<file path="src/rtl/exu_lsu_queue.sv">
// exu_lsu_queue: in-order load/store queue for the execution stage.
// Buffers up to DEPTH aligned requests, issues them one at a time on a
// valid/ready memory port, and writes extracted/extended load data back to
// the register file. Misaligned requests are dropped with a one-cycle pulse.
//
// Ports:
//   hclk, hrst        clock, synchronous active-high reset
//   req_*             request from exu (valid/ready, address parts, data)
//   mem_*             data-memory request port and read response
//   reg_w*            register write port for load results
//   lsu_misalign      pulse on a rejected (misaligned) request
//   lsu_busy          queue non-empty or a transaction in flight
//   ifu_dec_stall     queue full
// Optional: define LSU_PERF_EN to add perf_loads, perf_stores and
// perf_stall_cycles saturating counters.
module exu_lsu_queue #(
  parameter int unsigned XLEN  = 32,
  parameter int unsigned DEPTH = 4
) (
  input  logic              hclk,
  input  logic              hrst,
  input  logic              req_valid,
  output logic              req_ready,
  input  logic              req_is_store,
  input  logic [1:0]        req_size,
  input  logic              req_sext,
  input  logic [4:0]        req_rd,
  input  logic [XLEN-1:0]   req_base_addr,
  input  logic [XLEN-1:0]   req_offset,
  input  logic [XLEN-1:0]   req_store_data,
  output logic              mem_valid,
  input  logic              mem_ready,
  output logic              mem_write,
  output logic [XLEN-1:0]   mem_addr,
  output logic [XLEN-1:0]   mem_wdata,
  output logic [XLEN/8-1:0] mem_wstrb,
  input  logic              mem_rvalid,
  input  logic [XLEN-1:0]   mem_rdata,
  output logic              reg_wen,
  output logic [4:0]        reg_waddr,
  output logic [XLEN-1:0]   reg_wdata,
  output logic              lsu_misalign,
  output logic              lsu_busy,
  output logic              ifu_dec_stall
`ifdef LSU_PERF_EN
  ,
  output logic [31:0]       perf_loads,
  output logic [31:0]       perf_stores,
  output logic [31:0]       perf_stall_cycles
`endif
);

  localparam int unsigned STRB_W = XLEN / 8;
  localparam int unsigned LANE_W = $clog2(STRB_W);
  localparam int unsigned PTR_W  = $clog2(DEPTH);
  localparam int unsigned CNT_W  = PTR_W + 1;

  typedef struct packed {
    logic [XLEN-1:0] addr;
    logic [XLEN-1:0] data;
    logic [4:0]      rd;
    logic [1:0]      size;
    logic            sext;
    logic            is_store;
  } entry_t;

  typedef enum logic [1:0] {IDLE, ISSUE, WAIT_R} state_t;

  state_t             state_q, state_d;
  entry_t             fifo_q [DEPTH];
  logic [PTR_W-1:0]   head_q, tail_q, head_d, tail_d;
  logic [CNT_W-1:0]   count_q, count_d;
  logic [XLEN-1:0]    req_addr;
  logic               misalign, accept, push, pop;
  entry_t             new_e, head_e, next_e;
  logic [XLEN-1:0]    st_wdata;
  logic [STRB_W-1:0]  st_wstrb;
  logic [XLEN-1:0]    ld_result;

  // Byte-enable pattern for an access size, before lane shifting.
  function automatic logic [STRB_W-1:0] size_mask(input logic [1:0] size);
    case (size)
      2'd0:    return STRB_W'(1);
      2'd1:    return STRB_W'(3);
      2'd2:    return STRB_W'(15);
      default: return {STRB_W{1'b1}};
    endcase
  endfunction

  // Shift the addressed lane down, keep the access width, then extend.
  function automatic logic [XLEN-1:0] load_extract(input logic [XLEN-1:0] raw,
                                                   input logic [LANE_W-1:0] lane,
                                                   input logic [1:0] size,
                                                   input logic sext);
    logic [XLEN-1:0] sh;
    logic [XLEN-1:0] keep;
    logic            sign;
    sh = raw >> {lane, 3'b000};
    case (size)
      2'd0:    begin keep = XLEN'(8'hFF);         sign = sh[7];      end
      2'd1:    begin keep = XLEN'(16'hFFFF);      sign = sh[15];     end
      2'd2:    begin keep = XLEN'(32'hFFFF_FFFF); sign = sh[31];     end
      default: begin keep = '1;                   sign = sh[XLEN-1]; end
    endcase
    return (sh & keep) | ((sext && sign) ? ~keep : '0);
  endfunction

  // Address generation and alignment check on the incoming request.
  always_comb begin
    req_addr = req_base_addr + req_offset;
    case (req_size)
      2'd0:    misalign = 1'b0;
      2'd1:    misalign = req_addr[0];
      2'd2:    misalign = |req_addr[1:0];
      default: misalign = (XLEN == 32) || (|req_addr[2:0]);
    endcase
    accept = req_valid && req_ready;
    push   = accept && !misalign;

    new_e          = '0;
    new_e.addr     = req_addr;
    new_e.data     = req_store_data;
    new_e.rd       = req_rd;
    new_e.size     = req_size;
    new_e.sext     = req_sext;
    new_e.is_store = req_is_store;
  end

  // Queue bookkeeping; head entry leaves on store handshake or load response.
  always_comb begin
    head_e  = fifo_q[head_q];
    pop     = ((state_q == ISSUE) && head_e.is_store && mem_ready) ||
              ((state_q == WAIT_R) && mem_rvalid);
    count_d = count_q + CNT_W'(push) - CNT_W'(pop);
    head_d  = pop  ? head_q + PTR_W'(1) : head_q;
    tail_d  = push ? tail_q + PTR_W'(1) : tail_q;
    // A push into a queue that is empty after this cycle's pop becomes the head.
    next_e  = (push && ((count_q - CNT_W'(pop)) == '0)) ? new_e : fifo_q[head_d];
    st_wdata = next_e.data << {next_e.addr[LANE_W-1:0], 3'b000};
    st_wstrb = size_mask(next_e.size) << next_e.addr[LANE_W-1:0];
    ld_result = load_extract(mem_rdata, head_e.addr[LANE_W-1:0], head_e.size, head_e.sext);
  end

  // Next-state logic.
  always_comb begin
    state_d = state_q;
    case (state_q)
      IDLE:    if ((count_q != '0) || push) state_d = ISSUE;
      ISSUE:   if (mem_ready) begin
                 if (head_e.is_store) state_d = (count_d != '0) ? ISSUE : IDLE;
                 else                 state_d = WAIT_R;
               end
      WAIT_R:  if (mem_rvalid) state_d = (count_d != '0) ? ISSUE : IDLE;
      default: state_d = IDLE;
    endcase
  end

  // Entry storage; flushed logically by the pointer reset.
  always_ff @(posedge hclk) begin
    if (!hrst && push) fifo_q[tail_q] <= new_e;
  end

  // State, pointers and registered outputs.
  always_ff @(posedge hclk) begin
    if (hrst) begin
      state_q       <= IDLE;
      head_q        <= '0;
      tail_q        <= '0;
      count_q       <= '0;
      req_ready     <= 1'b0;
      ifu_dec_stall <= 1'b0;
      lsu_busy      <= 1'b0;
      lsu_misalign  <= 1'b0;
      mem_valid     <= 1'b0;
      mem_write     <= 1'b0;
      mem_addr      <= '0;
      mem_wdata     <= '0;
      mem_wstrb     <= '0;
      reg_wen       <= 1'b0;
      reg_waddr     <= '0;
      reg_wdata     <= '0;
    end else begin
      state_q       <= state_d;
      head_q        <= head_d;
      tail_q        <= tail_d;
      count_q       <= count_d;
      req_ready     <= (count_d != CNT_W'(DEPTH));
      ifu_dec_stall <= (count_d == CNT_W'(DEPTH));
      lsu_busy      <= (count_d != '0) || (state_d != IDLE);
      lsu_misalign  <= accept && misalign;
      mem_valid     <= (state_d == ISSUE);
      if (state_d == ISSUE) begin
        mem_write <= next_e.is_store;
        mem_addr  <= next_e.addr;
        mem_wdata <= next_e.is_store ? st_wdata : '0;
        mem_wstrb <= next_e.is_store ? st_wstrb : '0;
      end else begin
        mem_write <= 1'b0;
        mem_addr  <= '0;
        mem_wdata <= '0;
        mem_wstrb <= '0;
      end
      reg_wen <= (state_q == WAIT_R) && mem_rvalid && (head_e.rd != 5'd0);
      if ((state_q == WAIT_R) && mem_rvalid) begin
        reg_waddr <= head_e.rd;
        reg_wdata <= ld_result;
      end
    end
  end

`ifdef LSU_PERF_EN
  // Saturating event counters.
  always_ff @(posedge hclk) begin
    if (hrst) begin
      perf_loads        <= '0;
      perf_stores       <= '0;
      perf_stall_cycles <= '0;
    end else begin
      if ((state_q == WAIT_R) && mem_rvalid && (perf_loads != '1))
        perf_loads <= perf_loads + 32'd1;
      if ((state_q == ISSUE) && head_e.is_store && mem_ready && (perf_stores != '1))
        perf_stores <= perf_stores + 32'd1;
      if (ifu_dec_stall && (perf_stall_cycles != '1))
        perf_stall_cycles <= perf_stall_cycles + 32'd1;
    end
  end
`endif

endmodule

</file>
<file path="config.mk">
export PLATFORM = ihp-sg13g2
export DESIGN_NAME = exu_lsu_queue
export DESIGN_NICKNAME = d
export VERILOG_FILES = /design/src/rtl/exu_lsu_queue.sv
export SDC_FILE = /design/constraint.sdc
export NUM_CORES = 1
export LEC_CHECK = 0
export ABC_AREA = 1
export BUFFER_PORTS_ARGS = -buffer_cell sg13g2_buf_2
export CAP_MARGIN = 20
export CORE_MARGIN = 22
export CORE_UTILIZATION = 59
export DETAILED_ROUTE_END_ITERATION = 12
export GPL_ROUTABILITY_DRIVEN = 0
export HOLD_SLACK_MARGIN = 0.08
export PLACE_DENSITY = 0.8
export SKIP_LAST_GASP = 1
export SLEW_MARGIN = 20
export SYNTH_ARGS = -nofsm -noshare
export SYNTH_HDL_FRONTEND = slang
export SYNTH_SLANG_ARGS = --single-unit
</file>
<file path="constraint.sdc">
create_clock -name hclk -period 2.64 [get_ports hclk]
set_input_delay 0.264 -clock hclk [delete_from_list [all_inputs] [get_ports hclk]]
set_output_delay 0.264 -clock hclk [all_outputs]
set_load 0.005 [all_outputs]
</file>
==> Word level (Yosys, flattened, before mapping) <==
Memories as Yosys holds them, arrays and structs flattened. A register that Yosys moved wholly into a read port is not among the register bits.
Cells that the tools add are included.
{ "word_totals": {"regBits": 121, "ramBits": 292, "in_bits": 142, "wordCells": 83, "mem_count": 1} }
{ "op_classes": {"add_sub_neg": 6, "n_eq_ne": 9, "n_shift": 3, "n_mux": 16, "bitwise": 5, "reduce_logical": 27} }
{ "mem_list": {"columns": ["name", "depth", "width", "rd", "rd_ports_with_merged_regs", "wr", "line", "text"], "rows": [
  ["fifo_q", 4, 73, 2, 1, 1, "70", "entry_t fifo_q [DEPTH];"]
]} }
{ "op_table": {"columns": ["op", "n"], "rows": [
  ["73-bit two-way mux", 1],
  ["32-bit one-hot mux with 2 select lines", 1],
  ["32-bit adder", 1],
  ["32-bit AND", 1],
  ["32-bit two-way mux", 1],
  ["32-bit inverter", 1],
  ["32-bit bitwise OR", 1],
  ["32-bit by 5-bit << shifter with 32-bit output", 1],
  ["32-bit by 5-bit >> shifter with 32-bit output", 1],
  ["2-bit two-way mux", 6],
  ["2-bit by 1-bit equality test with 1-bit output (second input constant)", 5],
  ["1-bit logical AND", 10],
  ["2-bit logical NOT", 4],
  ["4-bit one-hot mux with 2 select lines", 1],
  ["2-bit one-hot mux with 3 select lines", 1],
  ["3-bit nonzero test", 2],
  ["3-bit by 1-bit subtractor with 3-bit output", 2],
  ["5-bit nonzero test", 1],
  ["2-bit by 1-bit adder with 2-bit output (second input constant)", 2],
  ["2-bit equality test (second input constant)", 2],
  ["2-bit OR reduction", 2],
  ["4-bit by 2-bit << shifter with 4-bit output", 1],
  ["3-bit by 1-bit adder with 3-bit output", 1],
  ["3-bit equality test (second input constant)", 1],
  ["other kinds (10)", 16]
]} }

==> Logic depth before layout (Yosys ltp) <==
Gate-level depths: netlist of the first run.
{ "depth": {"ltp_word": 15, "ltp_mapped": 35} }

==> Worst setup path after synthesis of the first run <==
Ideal clock, no wire load.
{ "synth_timing": {"kind": "input -> register", "start": "input req_base_addr[1]", "end": "register mem_wdata[0]", "setup_ps": 119, "t_arrival_ps": 2170, "required_ps": 2521, "path_slack_ps": 351, "cell_stages": 26, "n_path_buf": 2, "path_cell_list": "nor2_2 -> nand2b_1 -> xor2_1 -> inv_4 -> nand2_2 -> a22oi_1 -> nand2_2 -> buf_4 -> nand2_1 -> xnor2_1 -> a21o_1 -> xor2_1 -> nor2_2 -> o21ai_1 -> nand3_1 -> nand2_2 -> a21o_1 -> nand2_2 -> buf_8 -> inv_8 -> nand2_2 -> nor2_2 -> inv_4 -> nor2_2 -> inv_4 -> nor2b_2"} }
{ "synth_via": {"elab_chain_cells": 15, "word_cells_on_any_way": 22, "classes_between": "3 x add/sub; 1 x eq/ne; 1 x shift; 8 x mux; 2 x bitwise; 7 x reduce/logical"} }
{ "synth_lines": {"columns": ["item", "line", "text"], "rows": [
  ["start, declared", "28", "input logic [XLEN-1:0] req_base_addr,"],
  ["32-bit adder *", "110", "req_addr = req_base_addr + req_offset;"],
  ["2-bit OR reduction", "114", "2'd2: misalign = |req_addr[1:0];"],
  ["1-bit one-hot mux with 3 select lines", "111", "case (req_size)"],
  ["1-bit logical NOT", "118", "push = accept && !misalign;"],
  ["1-bit logical AND", "118", null],
  ["3-bit by 1-bit adder with 3-bit output", "134", "count_d = count_q + CNT_W'(push) - CNT_W'(pop);"],
  ["3-bit by 1-bit subtractor with 3-bit output", "134", null],
  ["3-bit nonzero test", "150, 153", null],
  ["1-bit two-way mux", "150, 153", null],
  ["2-bit two-way mux", "150", "if (head_e.is_store) state_d = (count_d != '0) ? ISSUE : IDLE;"],
  ["2-bit two-way mux", "149", "ISSUE: if (mem_ready) begin"],
  ["2-bit one-hot mux with 3 select lines", "147", "case (state_q)"],
  ["2-bit by 1-bit equality test with 1-bit output", "192", "if (state_d == ISSUE) begin"],
  ["1-bit inverter (no line)", null, null],
  ["3-bit OR reduction (no line)", null, null],
  ["end signal, assigned", "195", "mem_wdata <= next_e.is_store ? st_wdata : '0;"],
  ["end, declared", "35", "output logic [XLEN-1:0] mem_wdata,"]
]} }
Mark *: on every way between the ends. The rest lies on a longest branch, timed or not.
A chain may end at the register's enable or synchronous reset.

==> Worst setup path in the final report of the first run <==
{ "layout_timing": {"start": "register head_q[0]", "end": "register mem_wdata[27]"} }
{ "layout_via": {"elab_chain_cells": 6, "word_cells_on_any_way": 7, "classes_between": "1 x add/sub; 1 x shift; 2 x mux; 1 x bitwise; 1 x reduce/logical; 1 x memory"} }
{ "layout_lines": {"columns": ["item", "line", "text"], "rows": [
  ["start, declared", "71", "logic [PTR_W-1:0] head_q, tail_q, head_d, tail_d;"],
  ["start signal, assigned", "167", "head_q <= '0;"],
  ["start signal, assigned", "184", "head_q <= head_d;"],
  ["2-bit by 1-bit adder with 2-bit output", "135", "head_d = pop ? head_q + PTR_W'(1) : head_q;"],
  ["2-bit two-way mux *", "135", null],
  ["memory 4 x 73 bit *", null, null],
  ["73-bit two-way mux *", "138", "next_e = (push && ((count_q - CNT_W'(pop)) == '0)) ? new_e : fifo_q[head_d];"],
  ["parallel branches: the longest is 2 deep, another holds 32-bit by 5-bit << shifter with 32-bit output", null, null]
]} }
Mark *: on every way between the ends.

==> results of run 1 <==
==> stage by stage <==
stage                     instance area (um^2)  utilization  setup slack [ps]  setup TNS, ps
after floorplan                          40500            -               351              0
after global placement                   43600        0.693             -57.1           -781
after detailed placement                 43600        0.693              -102          -2170
after CTS                                46500        0.739              30.9              0
after global routing                     46600        0.741             -32.7          -92.4
final                                    46600        0.741               164              0
==> cell families after synthesis <==
logic type,count (synthesis),synth area share
compound gates,831,0.204
xor+xnor,41,0.0158
buf+inv,390,0.0699
flops,412,0.537
mux,33,0.0159
other cells,1,0.000193
simple gates,759,0.157
==> layer usage <==
layer / vias up / track usage / wire length [um]
Metal5: - / 0 / 129
Metal4: 13 / 0.000681 / 3410
Metal3: 615 / 0.192 / 36600
Metal2: 8596 / 0.290 / 41200
Metal1: 9755 / - / -
==> what timing repair did <==
action,4_1_cts,5_1_grt
hold buffers,7,2
setup endpoints to repair,0,65
resized for setup,0,10
hold endpoints to repair,7,2
setup buffers,0,7
==> cell type report <==
| type | count | area (um^2) |
|---|---|---|
| Multi-Input combinational cell | 1664 | 14700 |
| Inverter | 207 | 1170 |
| Clock inverter | 1 | 10.9 |
| Fill cell | 2872 | 16300 |
| Timing Repair Buffer | 554 | 4710 |
| Sequential cell | 412 | 20200 |
| Clock buffer | 65 | 2750 |
| Tie cell | 412 | 2990 |
==> worst max-delay path, stage by stage (launching register included) <==
cell and delay, ps:
dfrbpq_1 220, a21oi_1 100, o21ai_1 70, nand2_2 100, inv_1 50, nand4_1 110, nand2_2 110, inv_2 60
o21ai_1 90, nand2_1 100, inv_1 130, buf_8 110, buf_2 150, buf_2 130, buf_1 130, nor2_1 60
o21ai_1 90, nand2_1 70, o21ai_1 100, o21ai_1 130, nand2b_1 100, o21ai_1 50, nor2b_1 120
==> final timing paths <==
check                                from  slack, ps                       end
hold reg to reg   fifo_q[3][40]$_DFFE_PP_        290   fifo_q[3][40]$_DFFE_PP_
setup / recovery     head_q[0]$_SDFF_PP0_        160  mem_wdata[27]$_SDFF_PP0_
hold / removal         req_store_data[10]        110   fifo_q[1][19]$_DFFE_PP_
setup reg to reg     head_q[0]$_SDFF_PP0_        160  mem_wdata[27]$_SDFF_PP0_
==> registers in the layout, indices dropped and copies added, names as in the netlist <==
name / flops
fifo_q: 292
mem_addr: 32
mem_wdata: 32
reg_wdata: 32
reg_waddr: 5
mem_wstrb: 4
count_q: 3
head_q: 2
state_q: 2
tail_q: 2
ifu_dec_stall: 1
lsu_busy: 1
lsu_misalign: 1
mem_write: 1
reg_wen: 1
req_ready: 1
==> cell usage in the layout, fill, tap and decap left out, types with 4 or more instances in the layout <==
cell,instances
and2_1,6
tiehi,412
nand2b_1,26
buf_16,56
inv_4,4
xor2_1,15
inv_1,199
nor2b_2,8
dlygate4sd3_1,9
mux2_1,33
nand2_1,358
dfrbpq_1,411
nor2b_1,7
buf_1,253
nor2_1,249
a21oi_1,424
xnor2_1,26
nand2_2,33
nand4_1,4
o21ai_1,353
buf_2,285
a22oi_1,44
nor2_2,5
a21o_1,7
nor3_1,18
nand3_1,26
buf_8,13
or2_1,18
==> power breakdown <==
| group | internal (mW) | total, mW | switching [mW] |
|---|---|---|---|
| sequential | 10.2 | 10.6 | 0.392 |
| clock | 3.31 | 5.10 | 1.79 |
| combinational | 1.86 | 4.94 | 3.08 |
==> out/qor.csv, run 1 <==
metric,value,unit
ys_types,31,
layout-drive-gt1-share,0.125,
drtIter0Drc,1064,
antenna_cells,0,
wl,81300,um
die_w,296,um
status,finished clean,
die_y,296,um
post_drt_wl_per_cell,24.5,um
drv_fanout,0,
clkSlewWorstSetupHoldPaths,30,ps
synth_seq_cells,412,
finClkSkew,10.8,ps
p_leak,1300,nW
dp_hpwl,63800,um
synth_largest_area_cell,dfrbpq_1,
grt_usage,0.118,
grt_pass1_vias,19000,
cts_root_buf,buf_8,
hp-class,in2reg,
rows,66,
initial_core_util,0.597,
setup_viol,0,
startpoint_type,register,
ant_nets,0,
final_nets,3454,
stdcell_count,3315,
seq_area_frac_synth,0.537,
synthTopCellsByCount,"424 x a21oi_1, 412 x dfrbpq_1, 360 x nand2_1, 353 x o21ai_1, 249 x nor2_1",
critical_path_arrival,2680,ps
drv_cap,0,
ys.warnings.count,1,
min_delay_path_depth,3,
grt_max_degree,9,
h-tree-depth,3,
syn_inst,2467,
critPathMaxFanout,8,
p_per_area,443,mW/mm^2
hold_viol,0,
cp.required,2850,ps
clk_path_buf_depth,3,
netlist.area_leader.share,0.537,
clock.fmax,0.404,GHz
taps,0,
io_buffers,253,
core,0.0629,mm^2
dr.pass1.iters,5,
grt_pass1_wl,126000,um
finalPower,20.6,mW
endpoint_kind,register,
finalCritPeriodShare,0.938,
drc,0,
rr_worst_depth,22,
synth_most_common_cell,a21oi_1,
critical_path_class,reg2reg,
syn_to_final_growth,24.0,%
avgSynthCellArea,15.2,um^2
avgViaCountPerCell,5.73,
io_pins,254,
via_count,19000,
grt-ovfl-total,0,
die-area,0.0878,mm^2
cts_tree,done,
ys.flop_type,dfrbpq_1,
cts.sinks,412,
vdd_drop_max,20.9,mV
slew_viol_final,0,
fin_crit,2480,ps
placedCellCount,3233,
worst_pin_slew,379,ps
antenna_found_initial,0,
whs,112,ps
synth_area_leaders,"dfrbpq_1 54%, a21oi_1 10%, o21ai_1 8.5%, nand2_1 7.0%, nor2_1 4.8%",
clock_latency,330,ps
slew_headroom,0.849,
cts_buffers,61,
synth.cell_area,0.0376,mm^2
(Power assumes the default switching activity.)
==> run 2: changes to the inputs <==
--- a/config.mk
+++ b/config.mk
@@ -13,7 +13,7 @@
 export DETAILED_ROUTE_END_ITERATION = 12
 export GPL_ROUTABILITY_DRIVEN = 0
 export HOLD_SLACK_MARGIN = 0.08
-export PLACE_DENSITY = 0.8
+export PLACE_DENSITY = 0.86
 export SKIP_LAST_GASP = 1
 export SLEW_MARGIN = 20
 export SYNTH_ARGS = -nofsm -noshare
==> run 2 against run 1 <==
  * Non-clock buffer count decreased by 11
  * Sequential power about the same
  * Clock skew decreased by 1.7 ps
  * Register-to-register slack about the same
  * Routed wire length increased by 1.2%
  * Clock power about the same
  * First-iteration DRC count increased by 7.5%
  * Fmax decreased by 0.52%
  * Total power about the same
  * Cell count decreased by 0.33%
  * Design area decreased by 0.40%
  * Combinational power about the same
==> out/qor.csv, run 2 (synthesis results as in run 1) <==
metric,value,unit,change
stdcell_count,3304,,was 3315
worst_pin_slew,409,ps,was 379 ps
grt_max_degree,9,,unchanged
syn_to_final_growth,23.5,%,was 24.0%
vdd_drop_max,13.0,mV,was 20.9 mV
avgViaCountPerCell,5.84,,was 5.73
dpl_worst_slack,-69.3,ps,was -102 ps
drv_fanout,0,,unchanged
finalCritPeriodShare,0.943,,was 0.938
critical-path-slowest-cell,dfrbpq_2,,was dfrbpq_1
io_pins,254,,unchanged
ant_nets,0,,unchanged
antenna_found_initial,0,,unchanged
placedCellCount,3230,,was 3233
grt_pass1_wl,126000,um,about the same
cts.sinks,412,,unchanged
die_w,296,um,unchanged
core,0.0629,mm^2,unchanged
grt_usage,0.118,,about the same
largest-register,fifo_q,,unchanged
finClkSkew,9.16,ps,was 10.8 ps
clock_latency,340,ps,was 330 ps
taps,0,,unchanged
clock.fmax,0.402,GHz,was 0.404 GHz
grt-ovfl-total,0,,unchanged
final_nets,3443,,was 3454
slew_headroom,0.837,,was 0.849
hp-class,in2reg,,unchanged
crit_top_cell,nand2_2,,was o21ai_1
min_from,req_store_data[18],,was req_store_data[10]
rows,66,,unchanged
setup_viol,0,,unchanged
die-area,0.0878,mm^2,unchanged
crit_buf_inv,6,,was 7
grt_pass1_vias,19000,,about the same
drtIter0Drc,1144,,was 1064
max_stage_delay,230,ps,was 220 ps
rr_worst_depth,25,,was 22
final_cell_mix,"423 x a21oi_1, 412 x tiehi, 410 x dfrbpq_1",,"was 424 x a21oi_1, 412 x tiehi, 411 x dfrbpq_1"
drv_cap,0,,unchanged
dpl-instance-area,0.0435,mm^2,was 0.0436 mm^2
cts_buffers,61,,unchanged
setup_ws,151,ps,was 164 ps
reg2reg_slack,150,ps,was 160 ps
io_buffers,253,,unchanged
min_to,fifo_q[1][27]$_DFFE_PP_,,was fifo_q[1][19]$_DFFE_PP_
h-tree-depth,3,,unchanged
stdcell_area,0.0464,mm^2,was 0.0466 mm^2
cts_root_buf,buf_8,,unchanged
r2r-end,mem_wdata[1]$_SDFF_PP0_,,was mem_wdata[27]$_SDFF_PP0_
hold_viol,0,,unchanged
antenna_cells,0,,unchanged
crit_family,simple AND/OR/NAND/NOR gates,,unchanged
fin_crit,2490,ps,was 2480 ps
endpoint_kind,register,,unchanged
clk_path_buf_depth,3,,unchanged
whs,109,ps,was 112 ps
post_drt_wl_per_cell,24.9,um,was 24.5 um
slew_viol_final,0,,unchanged
final_common_cell,a21oi_1,,unchanged
critPathMaxFanout,8,,unchanged
layout-drive-gt1-share,0.123,,was 0.125
initial_core_util,0.597,,unchanged
min_delay_path_depth,3,,unchanged
critical_path_class,reg2reg,,unchanged
status,finished clean,,unchanged
p_per_area,445,mW/mm^2,was 443 mW/mm^2
largest_reg_flops,292,,unchanged
startpoint_type,register,,unchanged
die_y,296,um,unchanged
fin_setup_tns,0,ps,unchanged
drc,0,,unchanged
regToRegStartpoint,head_q[1]$_SDFF_PP0_,,was head_q[0]$_SDFF_PP0_
dp_hpwl,64900,um,was 63800 um
via_count,19300,,was 19000
cts_tree,done,,unchanged
critical_path_arrival,2700,ps,was 2680 ps
wl,82300,um,was 81300 um
clkSlewWorstSetupHoldPaths,30,ps,about the same
cp.required,2850,ps,about the same
p_leak,1330,nW,was 1300 nW
dr.pass1.iters,5,,unchanged
==> run 2: cell types whose count changed in the layout (fill, tap and decap cells not counted) <==
cell,delta
dfrbpq_1,-1
a21oi_2,+1
buf_8,-4
a21oi_1,-1
buf_4,-1
dlygate4sd3_1,-4
buf_2,-2
dfrbpq_2,+1
==> run 2: timing repair <==
action / CTS / global route
cloned: 0 / 0
endpoints found under the hold margin: 5 / 0
setup buffers: 0 / 3
gates resized for setup: 1 / 12
setup endpoints to repair: 1 / 67
hold buffers: 5 / 0
pin swaps: 0 / 1
==> run 2: cell type report <==
| cell class | instances | area, um^2 |
|---|---|---|
| Multi-Input combinational cell | 1664 | 14800 |
| Clock buffer | 65 | 2750 |
| Sequential cell | 412 | 20200 |
| Timing Repair Buffer | 543 | 4510 |
| Inverter | 207 | 1170 |
| Tie cell | 412 | 2990 |
| Fill cell | 2798 | 16500 |
| Clock inverter | 1 | 10.9 |
==> run 2: layer usage <==
layer   routed length [um]  vias up  GRT usage
Metal5                 120        -   0.000581
Metal4                4800       12    0.00287
Metal3               37800      829      0.195
Metal2               39500     8716      0.284
Metal1                   -     9729          -
==> run 2: report_power, final <==
part	internal, mW	switching [mW]	total (mW)
logic	1.83	3.11	4.93
clock network	3.31	1.79	5.10
registers	10.2	0.390	10.6
total	15.3	5.28	20.6
==> run 2: tightest hold or removal path, cell delays in order <==
cell and delay (ps):
buf_2 60, nand2_1 40, o21ai_1 40
==> run 2: how the worst max path moves through the flow <==
| stage | startpoint | depth (start not counted) | end |
|---|---|---|---|
| after floorplan | req_base_addr[1] | 26 | mem_wdata[0]$_SDFF_PP0_ |
| after global placement | req_offset[0] | 36 | mem_addr[31]$_SDFF_PP0_ |
| after detailed placement | req_base_addr[1] | 21 | mem_addr[12]$_SDFF_PP0_ |
| after CTS | head_q[1]$_SDFF_PP0_ | 22 | mem_wdata[25]$_SDFF_PP0_ |
| after global routing | head_q[1]$_SDFF_PP0_ | 25 | mem_wdata[1]$_SDFF_PP0_ |
| final | head_q[1]$_SDFF_PP0_ | 25 | mem_wdata[1]$_SDFF_PP0_ |
==> run 2: through the flow <==
stage                util  power [mW]
finish              0.738        20.6
global route        0.738        21.4
CTS                 0.737        20.5
detailed placement  0.692        15.4
global placement    0.692        15.2
floorplan               -        13.8
